--- config.mk ---
export PLATFORM = ihp-sg13g2
export DESIGN_NAME = mem_arbiter
export DESIGN_NICKNAME = d
export VERILOG_FILES = /design/src/rtl/mem_arbiter.sv
export SDC_FILE = /design/constraint.sdc
export NUM_CORES = 1
export LEC_CHECK = 0
export BUFFER_PORTS_ARGS = -buffer_cell sg13g2_buf_2
export CAP_MARGIN = 0
export CORE_UTILIZATION = 40
export CTS_CLUSTER_SIZE = 5
export DETAILED_ROUTE_END_ITERATION = 7
export GPL_TIMING_DRIVEN = 0
export PLACE_DENSITY_LB_ADDON = 0.15
export SETUP_SLACK_MARGIN = 0.2
export SLEW_MARGIN = 40
export SYNTH_ARGS = -nofsm -noshare
export SYNTH_HDL_FRONTEND = slang
export SYNTH_SLANG_ARGS = --single-unit
--- constraint.sdc ---
create_clock -name clk -period 1 [get_ports clk]
set_input_delay 0.15 -clock clk [delete_from_list [all_inputs] [get_ports clk]]
set_output_delay 0.15 -clock clk [all_outputs]
set_load 0.01 [all_outputs]
--- src/rtl/mem_arbiter.sv ---
// mem_arbiter: shares one external memory port between the CPU control unit
// and a debug/boot-loader port. Round-robin on ties, registered handshakes,
// and a wait-state timeout that turns a hung access into an error pulse.
module mem_arbiter #(
    parameter int unsigned TIMEOUT = 15,  // 1..255 ready-low cycles tolerated
    parameter int unsigned CNT_W   = 8    // must be wide enough to hold TIMEOUT
) (
    input  logic        clk,
    input  logic        reset,      // synchronous, active-low

    input  logic        cpu_req,
    input  logic        cpu_write,
    input  logic [31:0] cpu_addr,
    input  logic [31:0] cpu_wdata,
    input  logic [3:0]  cpu_size,
    output logic [31:0] cpu_rdata,
    output logic        cpu_ack,
    output logic        cpu_err,

    input  logic        dbg_req,
    input  logic        dbg_write,
    input  logic [31:0] dbg_addr,
    input  logic [31:0] dbg_wdata,
    input  logic [3:0]  dbg_size,
    output logic [31:0] dbg_rdata,
    output logic        dbg_ack,
    output logic        dbg_err,

    output logic [31:0] mem_addr,
    output logic [31:0] mem_wdata,
    output logic [3:0]  mem_size,
    output logic        mem_read,
    output logic        mem_write,
    input  logic [31:0] mem_rdata,
    input  logic        mem_ready
);

    typedef enum logic [1:0] {ST_IDLE, ST_XFER, ST_RESP} state_e;
    typedef enum logic       {OWN_CPU, OWN_DBG}          owner_e;

    localparam logic [CNT_W-1:0] TIMEOUT_C = CNT_W'(TIMEOUT);
    localparam logic [CNT_W-1:0] CNT_MAX   = '1;

    state_e      state_q, state_d;
    owner_e      owner_q, owner_d;
    owner_e      last_q,  last_d;
    logic [31:0] addr_q,  addr_d;
    logic [31:0] wdata_q, wdata_d;
    logic        write_q, write_d;
    logic [3:0]  size_q,  size_d;
    logic [CNT_W-1:0] cnt_q, cnt_d;
    logic        err_q,   err_d;
    logic [31:0] cpu_rdata_q, cpu_rdata_d;
    logic [31:0] dbg_rdata_q, dbg_rdata_d;

    logic grant_cpu;
    logic grant_dbg;

    // Round-robin grant: a lone request wins; on a tie the requester that
    // was not granted last wins (last_q resets to DBG so CPU wins first).
    assign grant_cpu = cpu_req && (!dbg_req || (last_q == OWN_DBG));
    assign grant_dbg = dbg_req && !grant_cpu;

    // Next-state logic: grant and latch in IDLE, wait/timeout in XFER,
    // single response cycle in RESP.
    always_comb begin
        // NOTE: every variable gets its hold value first so no path through
        // the case statement leaves one unassigned, which would infer a latch.
        state_d     = state_q;
        owner_d     = owner_q;
        last_d      = last_q;
        addr_d      = addr_q;
        wdata_d     = wdata_q;
        write_d     = write_q;
        size_d      = size_q;
        cnt_d       = cnt_q;
        err_d       = err_q;
        cpu_rdata_d = cpu_rdata_q;
        dbg_rdata_d = dbg_rdata_q;

        case (state_q)
            ST_IDLE: begin
                if (grant_cpu) begin
                    owner_d = OWN_CPU;
                    last_d  = OWN_CPU;
                    addr_d  = cpu_addr;
                    wdata_d = cpu_wdata;
                    write_d = cpu_write;
                    size_d  = cpu_size;
                    cnt_d   = '0;
                    state_d = ST_XFER;
                end else if (grant_dbg) begin
                    owner_d = OWN_DBG;
                    last_d  = OWN_DBG;
                    addr_d  = dbg_addr;
                    wdata_d = dbg_wdata;
                    write_d = dbg_write;
                    size_d  = dbg_size;
                    cnt_d   = '0;
                    state_d = ST_XFER;
                end
            end
            ST_XFER: begin
                if (mem_ready) begin
                    // Stores leave the owner's read-data register untouched.
                    if (!write_q) begin
                        if (owner_q == OWN_CPU) cpu_rdata_d = mem_rdata;
                        else                    dbg_rdata_d = mem_rdata;
                    end
                    err_d   = 1'b0;
                    state_d = ST_RESP;
                end else if (cnt_q == TIMEOUT_C) begin
                    err_d   = 1'b1;
                    state_d = ST_RESP;
                end else if (cnt_q != CNT_MAX) begin
                    cnt_d = cnt_q + CNT_W'(1);
                end
            end
            ST_RESP: begin
                // Requests seen here are ignored so a requester still holding
                // req in its ack cycle is not granted twice.
                state_d = ST_IDLE;
            end
            default: state_d = ST_IDLE;
        endcase
    end

    // State register with synchronous active-low reset; reset wins in any
    // state, including an access still in flight.
    always_ff @(posedge clk) begin
        // NOTE: sequential state uses non-blocking assignments so every
        // register samples the pre-edge value of every other register.
        if (!reset) begin
            state_q     <= ST_IDLE;
            owner_q     <= OWN_CPU;
            last_q      <= OWN_DBG;
            addr_q      <= '0;
            wdata_q     <= '0;
            write_q     <= 1'b0;
            size_q      <= '0;
            cnt_q       <= '0;
            err_q       <= 1'b0;
            cpu_rdata_q <= '0;
            dbg_rdata_q <= '0;
        end else begin
            state_q     <= state_d;
            owner_q     <= owner_d;
            last_q      <= last_d;
            addr_q      <= addr_d;
            wdata_q     <= wdata_d;
            write_q     <= write_d;
            size_q      <= size_d;
            cnt_q       <= cnt_d;
            err_q       <= err_d;
            cpu_rdata_q <= cpu_rdata_d;
            dbg_rdata_q <= dbg_rdata_d;
        end
    end

    // Outputs decode only registered state, so strobes and pulses are
    // glitch-free and read/write can never be high together.
    logic in_xfer;
    logic in_resp;
    assign in_xfer = (state_q == ST_XFER);
    assign in_resp = (state_q == ST_RESP);

    assign mem_addr  = in_xfer ? addr_q : '0;
    assign mem_size  = in_xfer ? size_q : '0;
    assign mem_wdata = (in_xfer && write_q) ? wdata_q : '0;
    assign mem_read  = in_xfer && !write_q;
    assign mem_write = in_xfer &&  write_q;

    assign cpu_ack   = in_resp && (owner_q == OWN_CPU) && !err_q;
    assign cpu_err   = in_resp && (owner_q == OWN_CPU) &&  err_q;
    assign dbg_ack   = in_resp && (owner_q == OWN_DBG) && !err_q;
    assign dbg_err   = in_resp && (owner_q == OWN_DBG) &&  err_q;

    assign cpu_rdata = cpu_rdata_q;
    assign dbg_rdata = dbg_rdata_q;

endmodule
==> reports/qor.json, run 1 <==
{
  "finalClockSkew": {"value": 0.00955, "unit": "ns"},
  "wl_metal2": {"value": 25800, "unit": "um"},
  "final_common_cell": {"value": "sg13g2_buf_2"},
  "detailedPlace.worstSlack": {"value": -0.727, "unit": "ns"},
  "portBuffers": {"value": 312},
  "reg_to_reg_critical_path_startpoint": {"value": "state_q[0]"},
  "max_transition_margin": {"value": 86.3, "unit": "%"},
  "worstHoldEndpoint": {"value": "addr_q[5]"},
  "setup.worst_path.end_class": {"value": "primary output"},
  "h_tree_levels": {"value": 5},
  "slowest_delay": {"value": 0.18, "unit": "ns"},
  "hold-path-cell-count": {"value": 4},
  "clk-insertion-delay-late": {"value": 0.37, "unit": "ns"},
  "grt_pass1_wl": {"value": 63000, "unit": "um"},
  "grtUsageTotal": {"value": 11.4, "unit": "%"},
  "syn_area_per_cell": {"value": 16.6, "unit": "um^2"},
  "tightest_slew": {"value": 0.344, "unit": "ns"},
  "cts_tree": {"value": "built"},
  "power.sequential.fraction": {"value": 45.6, "unit": "%"},
  "finalHoldWorstSlack": {"value": 0.0666, "unit": "ns"},
  "grt_start_max_net_pins": {"value": 17},
  "pwr_density_cell": {"value": 731, "unit": "nW/um^2"},
  "worst-endpoint-required": {"value": 0.85, "unit": "ns"},
  "drtPass1Iterations": {"value": 4},
  "maxSlewViolCount": {"value": 0},
  "dr.first_iter.drc_count": {"value": 563},
  "timing.critical_path.from_type": {"value": "flip-flop"},
  "placed_cells": {"value": 1352},
  "hpwl": {"value": 29500, "unit": "um"},
  "place_congestion": {"value": 0.617},
  "fmax": {"value": 0.676, "unit": "GHz"},
  "grt_pass1_vias": {"value": 8588},
  "post_drt_wl_per_cell": {"value": 29.4, "unit": "um"},
  "cpMaxStageDelayCell": {"value": "sg13g2_dfrbpq_2"},
  "outcome": {"value": "complete, but fails checks"},
  "grt_setup_unrepaired": {"value": "yes"},
  "most-common-layout-cells": {"value": "sg13g2_buf_2 (305), sg13g2_tiehi (146), sg13g2_buf_1 (136)"},
  "critPathMaxFanout": {"value": 8},
  "antenna_left": {"value": 0},
  "net-switching-power": {"value": 3.66, "unit": "mW"},
  "timing.final.hold_violations": {"value": 0},
  "netSwitchingFraction": {"value": 19.6, "unit": "%"},
  "num_io_pins": {"value": 313},
  "crit_path_cell_trace": {"value": "nor2b_2 -> buf_2 -> buf_8 -> and2_1 -> buf_8 -> buf_16 -> buf_16 -> and2_1 -> buf_2"},
  "finalNetCount": {"value": 1758},
  "final.period_utilization": {"value": 148, "unit": "%"},
  "fin_area": {"value": 25600, "unit": "um^2"},
  "avgViaCountPerCell": {"value": 5.27},
  "critical_path_arrival": {"value": 1.33, "unit": "ns"},
  "cts.root.buffer_cell": {"value": "sg13g2_buf_8"},
  "route.metal4.wl": {"value": 1820, "unit": "um"},
  "max_fanout_violation_count": {"value": 1},
  "finalPower": {"value": 18.7, "unit": "mW"},
  "cell_area_after_placement": {"value": 18600, "unit": "um^2"},
  "finalSetupTns": {"value": -57.47, "unit": "ns"},
  "die_width": {"value": 221, "unit": "um"},
  "yosysWarningCount": {"value": 1},
  "layout.cells.non_filler": {"value": 1595},
  "worst_r2r_endpoint": {"value": "cpu_rdata[21]"},
  "share_clk_of_total_power": {"value": 37.5, "unit": "%"},
  "antenna-diode-count": {"value": 0},
  "min_period": {"value": 1.48, "unit": "ns"},
  "drc": {"value": 0},
  "grt_antenna_before_repair": {"value": 0},
  "leakagePower": {"value": 817, "unit": "nW"},
  "routed_wirelength": {"value": 46900, "unit": "um"},
  "report.final.setup_viol": {"value": 216},
  "cts_num_sinks": {"value": 146},
  "yosys_register_bits": {"value": 146},
  "vdd_ir_drop_max": {"value": 10100, "unit": "uV"},
  "chipHeight": {"value": 221, "unit": "um"},
  "cts-buffers-inserted": {"value": 49},
  "growth_of_design_area_from_synthesis_to_finish": {"value": 84.8, "unit": "%"},
  "rrSetupSlack": {"value": -0.26, "unit": "ns"},
  "syn_area": {"value": 13900, "unit": "um^2"},
  "post_synthesis_cell_count": {"value": 834},
  "route.vias.total": {"value": 8401},
  "power_frac_comb": {"value": 16.9, "unit": "%"},
  "holdCritStartpoint": {"value": "dbg_addr[5]"},
  "cellInternalPower": {"value": 15.1, "unit": "mW"},
  "worst_setup_hold_path_clk_slew": {"value": 0.03, "unit": "ns"},
  "cts_max_path_buffers": {"value": 3},
  "post_synth_num_cell_types": {"value": 31},
  "worst_r2r_path_depth": {"value": 11},
  "timing.max_cap.violations": {"value": 0},
  "holdCritPathClass": {"value": "input port to flip-flop"},
  "globalRoute.totalOverflow": {"value": 0},
  "row_count": {"value": 48},
  "start_util": {"value": 41.1, "unit": "%"},
  "core_area": {"value": 33700, "unit": "um^2"},
  "ys_seq_area_share": {"value": 51.6, "unit": "%"},
  "dieArea": {"value": 48900, "unit": "um^2"},
  "final_critical_path_setup_slack": {"value": -0.479, "unit": "ns"},
  "post-route-util": {"value": 76.0, "unit": "%"},
  "path_class": {"value": "flip-flop to primary output"},
  "violations": {"value": "max-fanout violations, negative setup slack"},
  "taps": {"value": 0},
  "metal3_length": {"value": 19200, "unit": "um"},
  "layout-drive-gt1-share": {"value": 45.1, "unit": "%"}
}
cell type report:
| type | count | area [um^2] |
|---|---|---|
| timing repair buffer | 553 | 7250 |
| multi-input combinational | 614 | 6730 |
| sequential | 146 | 7190 |
| buffer | 67 | 1770 |
| fill | 1322 | 8090 |
| clock inverter | 14 | 76.2 |
| clock buffer | 49 | 1500 |
| inverter | 6 | 34.5 |
| tie | 146 | 1060 |
critical path, delay by kind of cell, from the launching register on:
kind,cells,cell delay (ns)
flip-flops,1,0.18
AND/OR/NAND/NOR,3,0.27
buffers and inverters,6,0.51
per-layer routing:
metal	vias up	GRT usage, %	part of all wire [%]
Metal5	-	0	0
Metal1	4235	-	-
Metal2	3933	29.9	55
Metal4	0	0.323	3.9
Metal3	233	16.8	41
state kept, by name, summed over array words and instances (netlist names):
| signal | flops |
|---|---|
| addr_q | 32 |
| cnt_q | 8 |
| cpu_rdata | 32 |
| dbg_rdata | 32 |
| err_q | 1 |
| last_q | 1 |
| owner_q | 1 |
| size_q | 4 |
| state_q | 2 |
| wdata_q | 32 |
| write_q | 1 |
how the worst max path moves through the flow:
stage / startpoint / end / slack, ns / cells after the start
after global placement: state_q[0] / mem_addr[28] / -0.20 / 6
after CTS: state_q[0] / mem_wdata[14] / -0.49 / 9
final: state_q[0] / mem_wdata[14] / -0.48 / 9
after global routing: state_q[0] / mem_wdata[11] / -0.56 / 9
after detailed placement: state_q[0] / mem_addr[29] / -0.73 / 9
after floorplan: cnt_q[0] / cnt_q[4] / -0.03 / 7
synthesized netlist by cell type:
master | instances | area share [%]
sg13g2_nor4_2 | 1 | 0.16
sg13g2_or2_1 | 3 | 0.20
sg13g2_dfrbpq_1 | 146 | 52
sg13g2_nand3_1 | 3 | 0.20
sg13g2_nand2_1 | 67 | 3.5
sg13g2_a22oi_1 | 1 | 0.078
sg13g2_or3_1 | 1 | 0.092
sg13g2_nand2b_1 | 67 | 4.4
sg13g2_nor3_2 | 2 | 0.24
sg13g2_inv_1 | 6 | 0.24
sg13g2_a21o_1 | 1 | 0.092
sg13g2_and2_1 | 71 | 4.6
sg13g2_a21oi_2 | 2 | 0.21
sg13g2_and3_1 | 1 | 0.092
sg13g2_nor3_1 | 76 | 5.0
sg13g2_nor2_1 | 151 | 7.9
sg13g2_o21ai_1 | 16 | 1.0
sg13g2_mux2_1 | 69 | 9.0
sg13g2_tiehi | 1 | 0.052
sg13g2_nand3b_1 | 2 | 0.18
sg13g2_buf_8 | 15 | 2.6
sg13g2_buf_4 | 3 | 0.31
sg13g2_buf_1 | 31 | 1.6
sg13g2_a221oi_1 | 1 | 0.10
sg13g2_buf_2 | 18 | 1.2
sg13g2_nor2b_1 | 2 | 0.13
sg13g2_or2_2 | 1 | 0.079
sg13g2_nand4_1 | 2 | 0.16
sg13g2_nand2_2 | 1 | 0.079
sg13g2_and4_1 | 1 | 0.10
sg13g2_a21oi_1 | 72 | 4.7
timing repair:
| item | in CTS | in global routing |
|---|---|---|
| setup buffers | 110 | 36 |
| endpoints found under the setup margin | 283 | 284 |
| hold endpoints to repair | 69 | 0 |
| pin swaps | 46 | 86 |
| hold buffers | 34 | 0 |
| cloned | 0 | 0 |
| resized for setup | 334 | 160 |
power by group through the flow:
stage / registers, mW / clock network [mW] / logic [mW]
after floorplan: 8.56 / 0 / 1.09
after global routing: 8.57 / 7.36 / 3.35
after detailed placement: 8.59 / 0 / 1.83
after global placement: 8.58 / 0 / 1.71
final: 8.54 / 7.03 / 3.16
after CTS: 8.53 / 7.00 / 2.81
cell families (layout without fill, tap and decap cells):
| logic type | Yosys count | in the layout | share of synthesized area (%) |
|---|---|---|---|
| AO/OA/AOI/OAI | 93 | 93 | 6.25 |
| buffers and inverters | 73 | 689 | 5.91 |
| flip-flops | 146 | 146 | 51.6 |
| multiplexers | 69 | 69 | 9.04 |
| other | 1 | 146 | 0.0524 |
| AND/OR/NAND/NOR | 452 | 452 | 27.1 |
(Power assumes the default switching activity.)
==> inputs of run 2 (changes only) <==
CORE_UTILIZATION = 43   (was 40)
==> run 2 against run 1 <==
Net effect:
- the run still ends with max-fanout violations, negative setup slack unresolved
- critical path depth rose by 1
- flip-flop and latch count unchanged
- non-clock buffer count shrank 17
==> reports/qor.json, run 2 (synthesis gave the netlist of run 1 again) <==
{
  "finalHoldWorstSlack": {"value": 0.0339, "unit": "ns"},
  "netSwitchingFraction": {"value": 19.5, "unit": "%"},
  "cts_num_sinks": {"value": 146},
  "tightest_slew": {"value": 0.290, "unit": "ns"},
  "chipHeight": {"value": 215, "unit": "um"},
  "worst-endpoint-required": {"value": 0.85, "unit": "ns"},
  "cts.root.buffer_cell": {"value": "sg13g2_buf_8"},
  "portBuffers": {"value": 312},
  "post_drt_wl_per_cell": {"value": 30.3, "unit": "um"},
  "num_io_pins": {"value": 313},
  "taps": {"value": 0},
  "cell_area_after_placement": {"value": 18600, "unit": "um^2"},
  "path_class": {"value": "flip-flop to primary output"},
  "clk-insertion-delay-late": {"value": 0.37, "unit": "ns"},
  "cts-buffers-inserted": {"value": 49},
  "min_period": {"value": 1.48, "unit": "ns"},
  "max_fanout_violation_count": {"value": 1},
  "report.final.setup_viol": {"value": 218},
  "dieArea": {"value": 46000, "unit": "um^2"},
  "growth_of_design_area_from_synthesis_to_finish": {"value": 79.4, "unit": "%"},
  "grt_pass1_wl": {"value": 63200, "unit": "um"},
  "pwr_density_cell": {"value": 745, "unit": "nW/um^2"},
  "most-common-layout-cells": {"value": "sg13g2_buf_2 (286), sg13g2_tiehi (146), sg13g2_buf_1 (139)"},
  "max_transition_margin": {"value": 88.4, "unit": "%"},
  "row_count": {"value": 47},
  "core_area": {"value": 31800, "unit": "um^2"},
  "holdCritPathClass": {"value": "input port to flip-flop"},
  "timing.max_cap.violations": {"value": 0},
  "drtPass1Iterations": {"value": 6},
  "multi_input_comb_area": {"value": 6590, "unit": "um^2"},
  "route.vias.total": {"value": 8564},
  "net-switching-power": {"value": 3.61, "unit": "mW"},
  "grt_pass1_vias": {"value": 8627},
  "timing.final.hold_violations": {"value": 0},
  "routed_wirelength": {"value": 47700, "unit": "um"},
  "share_clk_of_total_power": {"value": 37.9, "unit": "%"},
  "grtUsageTotal": {"value": 12.2, "unit": "%"},
  "h_tree_levels": {"value": 5},
  "cts_max_path_buffers": {"value": 3},
  "final.fill_count": {"value": 1179},
  "timing.critical_path.from_type": {"value": "flip-flop"},
  "hpwl": {"value": 29700, "unit": "um"},
  "grt_start_max_net_pins": {"value": 17},
  "dr.first_iter.drc_count": {"value": 530},
  "finalNetCount": {"value": 1741},
  "drc": {"value": 0},
  "critical_path_arrival": {"value": 1.33, "unit": "ns"},
  "antenna_left": {"value": 0},
  "layout-drive-gt1-share": {"value": 43.5, "unit": "%"},
  "final_critical_path_setup_slack": {"value": -0.482, "unit": "ns"},
  "cellInternalPower": {"value": 14.9, "unit": "mW"},
  "die_width": {"value": 215, "unit": "um"},
  "globalRoute.totalOverflow": {"value": 0},
  "outcome": {"value": "complete, but fails checks"},
  "placed_cells": {"value": 1352},
  "critPathMaxFanout": {"value": 8},
  "leakagePower": {"value": 734, "unit": "nW"},
  "fin_area": {"value": 24900, "unit": "um^2"},
  "layout.cells.non_filler": {"value": 1578},
  "finalPower": {"value": 18.5, "unit": "mW"},
  "regArea": {"value": 7230, "unit": "um^2"},
  "fmax": {"value": 0.675, "unit": "GHz"},
  "vdd_ir_drop_max": {"value": 9820, "unit": "uV"},
  "antenna-diode-count": {"value": 0},
  "grt_antenna_before_repair": {"value": 0},
  "avgViaCountPerCell": {"value": 5.43},
  "place_congestion": {"value": 0.593},
  "setup.worst_path.end_class": {"value": "primary output"},
  "power.sequential.fraction": {"value": 46.2, "unit": "%"},
  "cts_tree": {"value": "built"},
  "grt_setup_unrepaired": {"value": "yes"},
  "final.period_utilization": {"value": 148, "unit": "%"},
  "start_util": {"value": 43.6, "unit": "%"},
  "power_frac_comb": {"value": 15.9, "unit": "%"},
  "worst_setup_hold_path_clk_slew": {"value": 0.03, "unit": "ns"},
  "maxSlewViolCount": {"value": 0},
  "final_common_cell": {"value": "sg13g2_buf_2"},
  "finalClockSkew": {"value": 0.0108, "unit": "ns"},
  "violations": {"value": "max-fanout violations, negative setup slack"}
}
==> run 2: critical path, cell delays in order (launching register included) <==
cell             delay (ns)
sg13g2_dfrbpq_2        0.18
sg13g2_nor2b_1         0.09
sg13g2_buf_2           0.09
sg13g2_buf_8           0.07
sg13g2_buf_2           0.07
sg13g2_buf_8           0.07
sg13g2_buf_16          0.06
sg13g2_buf_16          0.06
sg13g2_buf_16          0.06
sg13g2_and2_1          0.09
sg13g2_buf_2           0.10
==> run 2: metal layers <==
layer | vias to the layer above | global-route usage (%) | wire, um | part of all wire (%)
Metal5 | - | 0 | 32 | 0.067
Metal4 | 2 | 0.827 | 2890 | 6.1
Metal3 | 339 | 18.1 | 19400 | 41
Metal2 | 4016 | 31.1 | 25400 | 53
Metal1 | 4207 | - | - | -
==> run 2: power groups by stage <==
| stage | clock [mW] | sequential (mW) | combinational [mW] |
|---|---|---|---|
| 3_5_place_dp | 0 | 8.59 | 1.83 |
| 5_1_grt | 7.35 | 8.58 | 3.14 |
| 6_report | 7.01 | 8.56 | 2.94 |
| 3_3_place_gp | 0 | 8.58 | 1.71 |
| 2_1_floorplan | 0 | 8.56 | 1.09 |
| 4_1_cts | 6.97 | 8.53 | 2.69 |
==> run 2: metrics by stage <==
stage          worst slack (ns)  util [%]  TNS (ns)
2_1_floorplan           -0.0325         -   -0.0325
3_3_place_gp             -0.185      57.1    -18.61
3_5_place_dp             -0.663      58.5    -86.57
4_1_cts                  -0.493      74.6    -56.93
5_1_grt                  -0.557      78.1    -78.18
6_report                 -0.482      78.1    -65.62
==> run 2: final timing paths <==
kind	start	end	slack, ns	cells past startpoint
max	state_q[0]	mem_addr[22]	-0.48	10
max reg2reg	state_q[0]	dbg_rdata[27]	-0.33	12
min reg2reg	addr_q[19]	addr_q[19]	0.31	2
min	mem_ready	state_q[1]	0.03	3
==> run 2: timing repair <==
action,4_1_cts,5_1_grt
setup endpoints to repair,283,284
cloned,0,0
setup buffers,91,38
resized for setup,319,128
hold buffers,34,0
pin swaps,51,39
endpoints found under the hold margin,69,0
==> run 2: final cells by class <==
type | count | share of cell area [%]
Sequential cell | 146 | 29.1
Timing Repair Buffer | 536 | 27.0
Buffer | 67 | 6.64
Inverter | 6 | 0.131
Tie cell | 146 | 4.26
Multi-Input combinational cell | 614 | 26.5
Clock inverter | 14 | 0.307
Clock buffer | 49 | 6.05
==> inputs of run 3 (changes only) <==
CORE_ASPECT_RATIO = 0.6   (was unset)
CTS_CLUSTER_DIAMETER = 150   (was unset)
==> run 3 against run 2 <==
Net effect:
- the flow still finishes with violations (max-fanout violations, negative setup slack)
- die area up 0.90%
- sequential share of layout area fell by 0.37 points
- global-route usage shrank 0.59 points
- worst setup slack improved by 0.0014 ns
- critical path depth down 1
- clock skew shrank 0.0020 ns
- core utilization up 1.6 points
- routed wire length is 5.3% lower
==> reports/qor.json, run 3 (synthesis gave the netlist of run 1 again) <==
{
  "outcome": {"value": "complete, but fails checks"},
  "violations": {"value": "max-fanout violations, negative setup slack"},
  "cts_tree": {"value": "built"},
  "hpwl": {"value": 31400, "unit": "um"},
  "path_class": {"value": "flip-flop to primary output"},
  "num_io_pins": {"value": 313},
  "cpMaxStageDelayCell": {"value": "sg13g2_dfrbpq_2"},
  "antenna-diode-count": {"value": 0},
  "chipHeight": {"value": 174, "unit": "um"},
  "cts-buffers-inserted": {"value": 49},
  "maxSlewViolCount": {"value": 0},
  "row_count": {"value": 36},
  "crit_path_cell_trace": {"value": "nor2b_2 -> buf_2 -> buf_8 -> and2_2 -> buf_8 -> buf_16 -> buf_16 -> and2_1 -> buf_2"},
  "max_fanout_violation_count": {"value": 1},
  "route.vias.total": {"value": 8250},
  "grt_pass1_vias": {"value": 8265},
  "dr.first_iter.drc_count": {"value": 531},
  "start_util": {"value": 44.0, "unit": "%"},
  "place_congestion": {"value": 0.545},
  "clk-insertion-delay-late": {"value": 0.37, "unit": "ns"},
  "final.period_utilization": {"value": 148, "unit": "%"},
  "cts_max_path_buffers": {"value": 3},
  "timing.max_cap.violations": {"value": 0},
  "finalNetCount": {"value": 1727},
  "grt_pass1_wl": {"value": 61800, "unit": "um"},
  "max_transition_margin": {"value": 86.0, "unit": "%"},
  "regArea": {"value": 7200, "unit": "um^2"},
  "growth_of_design_area_from_synthesis_to_finish": {"value": 81.2, "unit": "%"},
  "tightest_slew": {"value": 0.350, "unit": "ns"},
  "routed_wirelength": {"value": 45200, "unit": "um"},
  "cts_num_sinks": {"value": 146},
  "setup.worst_path.end_class": {"value": "primary output"},
  "slowest_delay": {"value": 0.18, "unit": "ns"},
  "worst-endpoint-required": {"value": 0.85, "unit": "ns"},
  "antenna_left": {"value": 0},
  "taps": {"value": 0},
  "holdCritPathClass": {"value": "input port to flip-flop"},
  "finalSetupTns": {"value": -68.10, "unit": "ns"},
  "post_drt_wl_per_cell": {"value": 28.9, "unit": "um"},
  "critPathMaxFanout": {"value": 8},
  "globalRoute.totalOverflow": {"value": 0},
  "vdd_ir_drop_max": {"value": 10600, "unit": "uV"},
  "layout-drive-gt1-share": {"value": 44.5, "unit": "%"},
  "grtUsageTotal": {"value": 11.6, "unit": "%"},
  "rrSetupSlack": {"value": -0.48, "unit": "ns"},
  "final.fill_count": {"value": 1188},
  "report.final.setup_viol": {"value": 217},
  "timing.final.hold_violations": {"value": 0},
  "grt_start_max_net_pins": {"value": 17},
  "final_common_cell": {"value": "sg13g2_buf_2"},
  "avgViaCountPerCell": {"value": 5.27},
  "most-common-layout-cells": {"value": "sg13g2_buf_2 (299), sg13g2_tiehi (146), sg13g2_buf_8 (118)"},
  "core_area": {"value": 31500, "unit": "um^2"},
  "layout.cells.non_filler": {"value": 1564},
  "multi_input_comb_area": {"value": 6630, "unit": "um^2"},
  "portBuffers": {"value": 312},
  "worst_setup_hold_path_clk_slew": {"value": 0.03, "unit": "ns"},
  "critical_path_buf_inv_count": {"value": 6},
  "grt_setup_unrepaired": {"value": "yes"},
  "finalClockSkew": {"value": 0.00886, "unit": "ns"},
  "timing.critical_path.from_type": {"value": "flip-flop"},
  "min_period": {"value": 1.48, "unit": "ns"},
  "grt_antenna_before_repair": {"value": 0},
  "drtPass1Iterations": {"value": 5},
  "h_tree_levels": {"value": 5},
  "pwr_density_cell": {"value": 742, "unit": "nW/um^2"},
  "leakagePower": {"value": 695, "unit": "nW"},
  "cts.root.buffer_cell": {"value": "sg13g2_buf_8"},
  "placed_cells": {"value": 1352},
  "worst_path_dominant_cell_family": {"value": "buffers and inverters"},
  "dieArea": {"value": 46400, "unit": "um^2"},
  "final_critical_path_setup_slack": {"value": -0.481, "unit": "ns"},
  "drc": {"value": 0},
  "critical_path_arrival": {"value": 1.33, "unit": "ns"},
  "fmax": {"value": 0.675, "unit": "GHz"},
  "die_width": {"value": 267, "unit": "um"}
}
==> run 3: repair_timing <==
action | 4_1_cts | 5_1_grt
hold endpoints to repair | 69 | 0
pin swaps | 36 | 64
cloned | 0 | 0
setup endpoints to repair | 279 | 284
gates resized for setup | 291 | 170
hold buffers | 34 | 0
setup buffers | 80 | 35
==> run 3: stage by stage <==
step	power, mW	worst slack (ns)	util (%)	instance area [um^2]	hold slack, ns
2_1_floorplan	9.65	-0.0325	-	15300	0.215
3_3_place_gp	10.3	-0.224	57.7	18200	0.287
3_5_place_dp	10.4	-0.944	59.1	18600	0.291
4_1_cts	18.2	-0.495	74.9	23600	0.0157
5_1_grt	19.2	-0.575	79.7	25100	0.0190
6_report	18.6	-0.481	79.7	25100	0.0580
==> run 3: path summary, 6_finish.rpt <==
kind,from,to,cells after the start
hold reg to reg,wdata_q[26],wdata_q[26],2
setup / recovery,state_q[0],mem_wdata[6],9
hold / removal,mem_ready,state_q[1],3
setup reg to reg,state_q[0],dbg_rdata[4],15
==> run 3: area by class of cell <==
class	instances	area share (%)
inverter	6	0.130
clock inverter	14	0.304
buffer	67	6.42
clock buffer	49	5.99
timing repair buffer	522	27.8
multi-input combinational	614	26.4
sequential	146	28.7
tie	146	4.22
==> run 3: layer usage <==
layer / track usage [%] / wire length (um) / part of all wire [%] / vias up
Metal5: 0 / 1 / 0.0022 / -
Metal4: 0 / 1900 / 4.2 / 2
Metal3: 18.0 / 18300 / 41 / 233
Metal2: 29.6 / 25000 / 55 / 3845
Metal1: - / - / - / 4170
==> run 3: worst register-to-register path, stage delays in order (launching register included) <==
cell,delay (ns)
sg13g2_dfrbpq_2,0.18
sg13g2_nor2b_2,0.10
sg13g2_buf_2,0.09
sg13g2_buf_8,0.07
sg13g2_buf_2,0.07
sg13g2_buf_8,0.07
sg13g2_buf_8,0.06
sg13g2_nand2_2,0.05
sg13g2_nor3_2,0.10
sg13g2_buf_8,0.11
sg13g2_buf_16,0.08
sg13g2_buf_8,0.07
sg13g2_buf_16,0.07
sg13g2_buf_16,0.07
sg13g2_nand2_1,0.08
sg13g2_a21oi_1,0.08
==> run 3: report_power, final <==
part | switching (mW) | internal (mW) | total, mW
clock network | 2.22 | 4.78 | 7.00
logic | 1.27 | 1.80 | 3.07
registers | 0.139 | 8.41 | 8.55
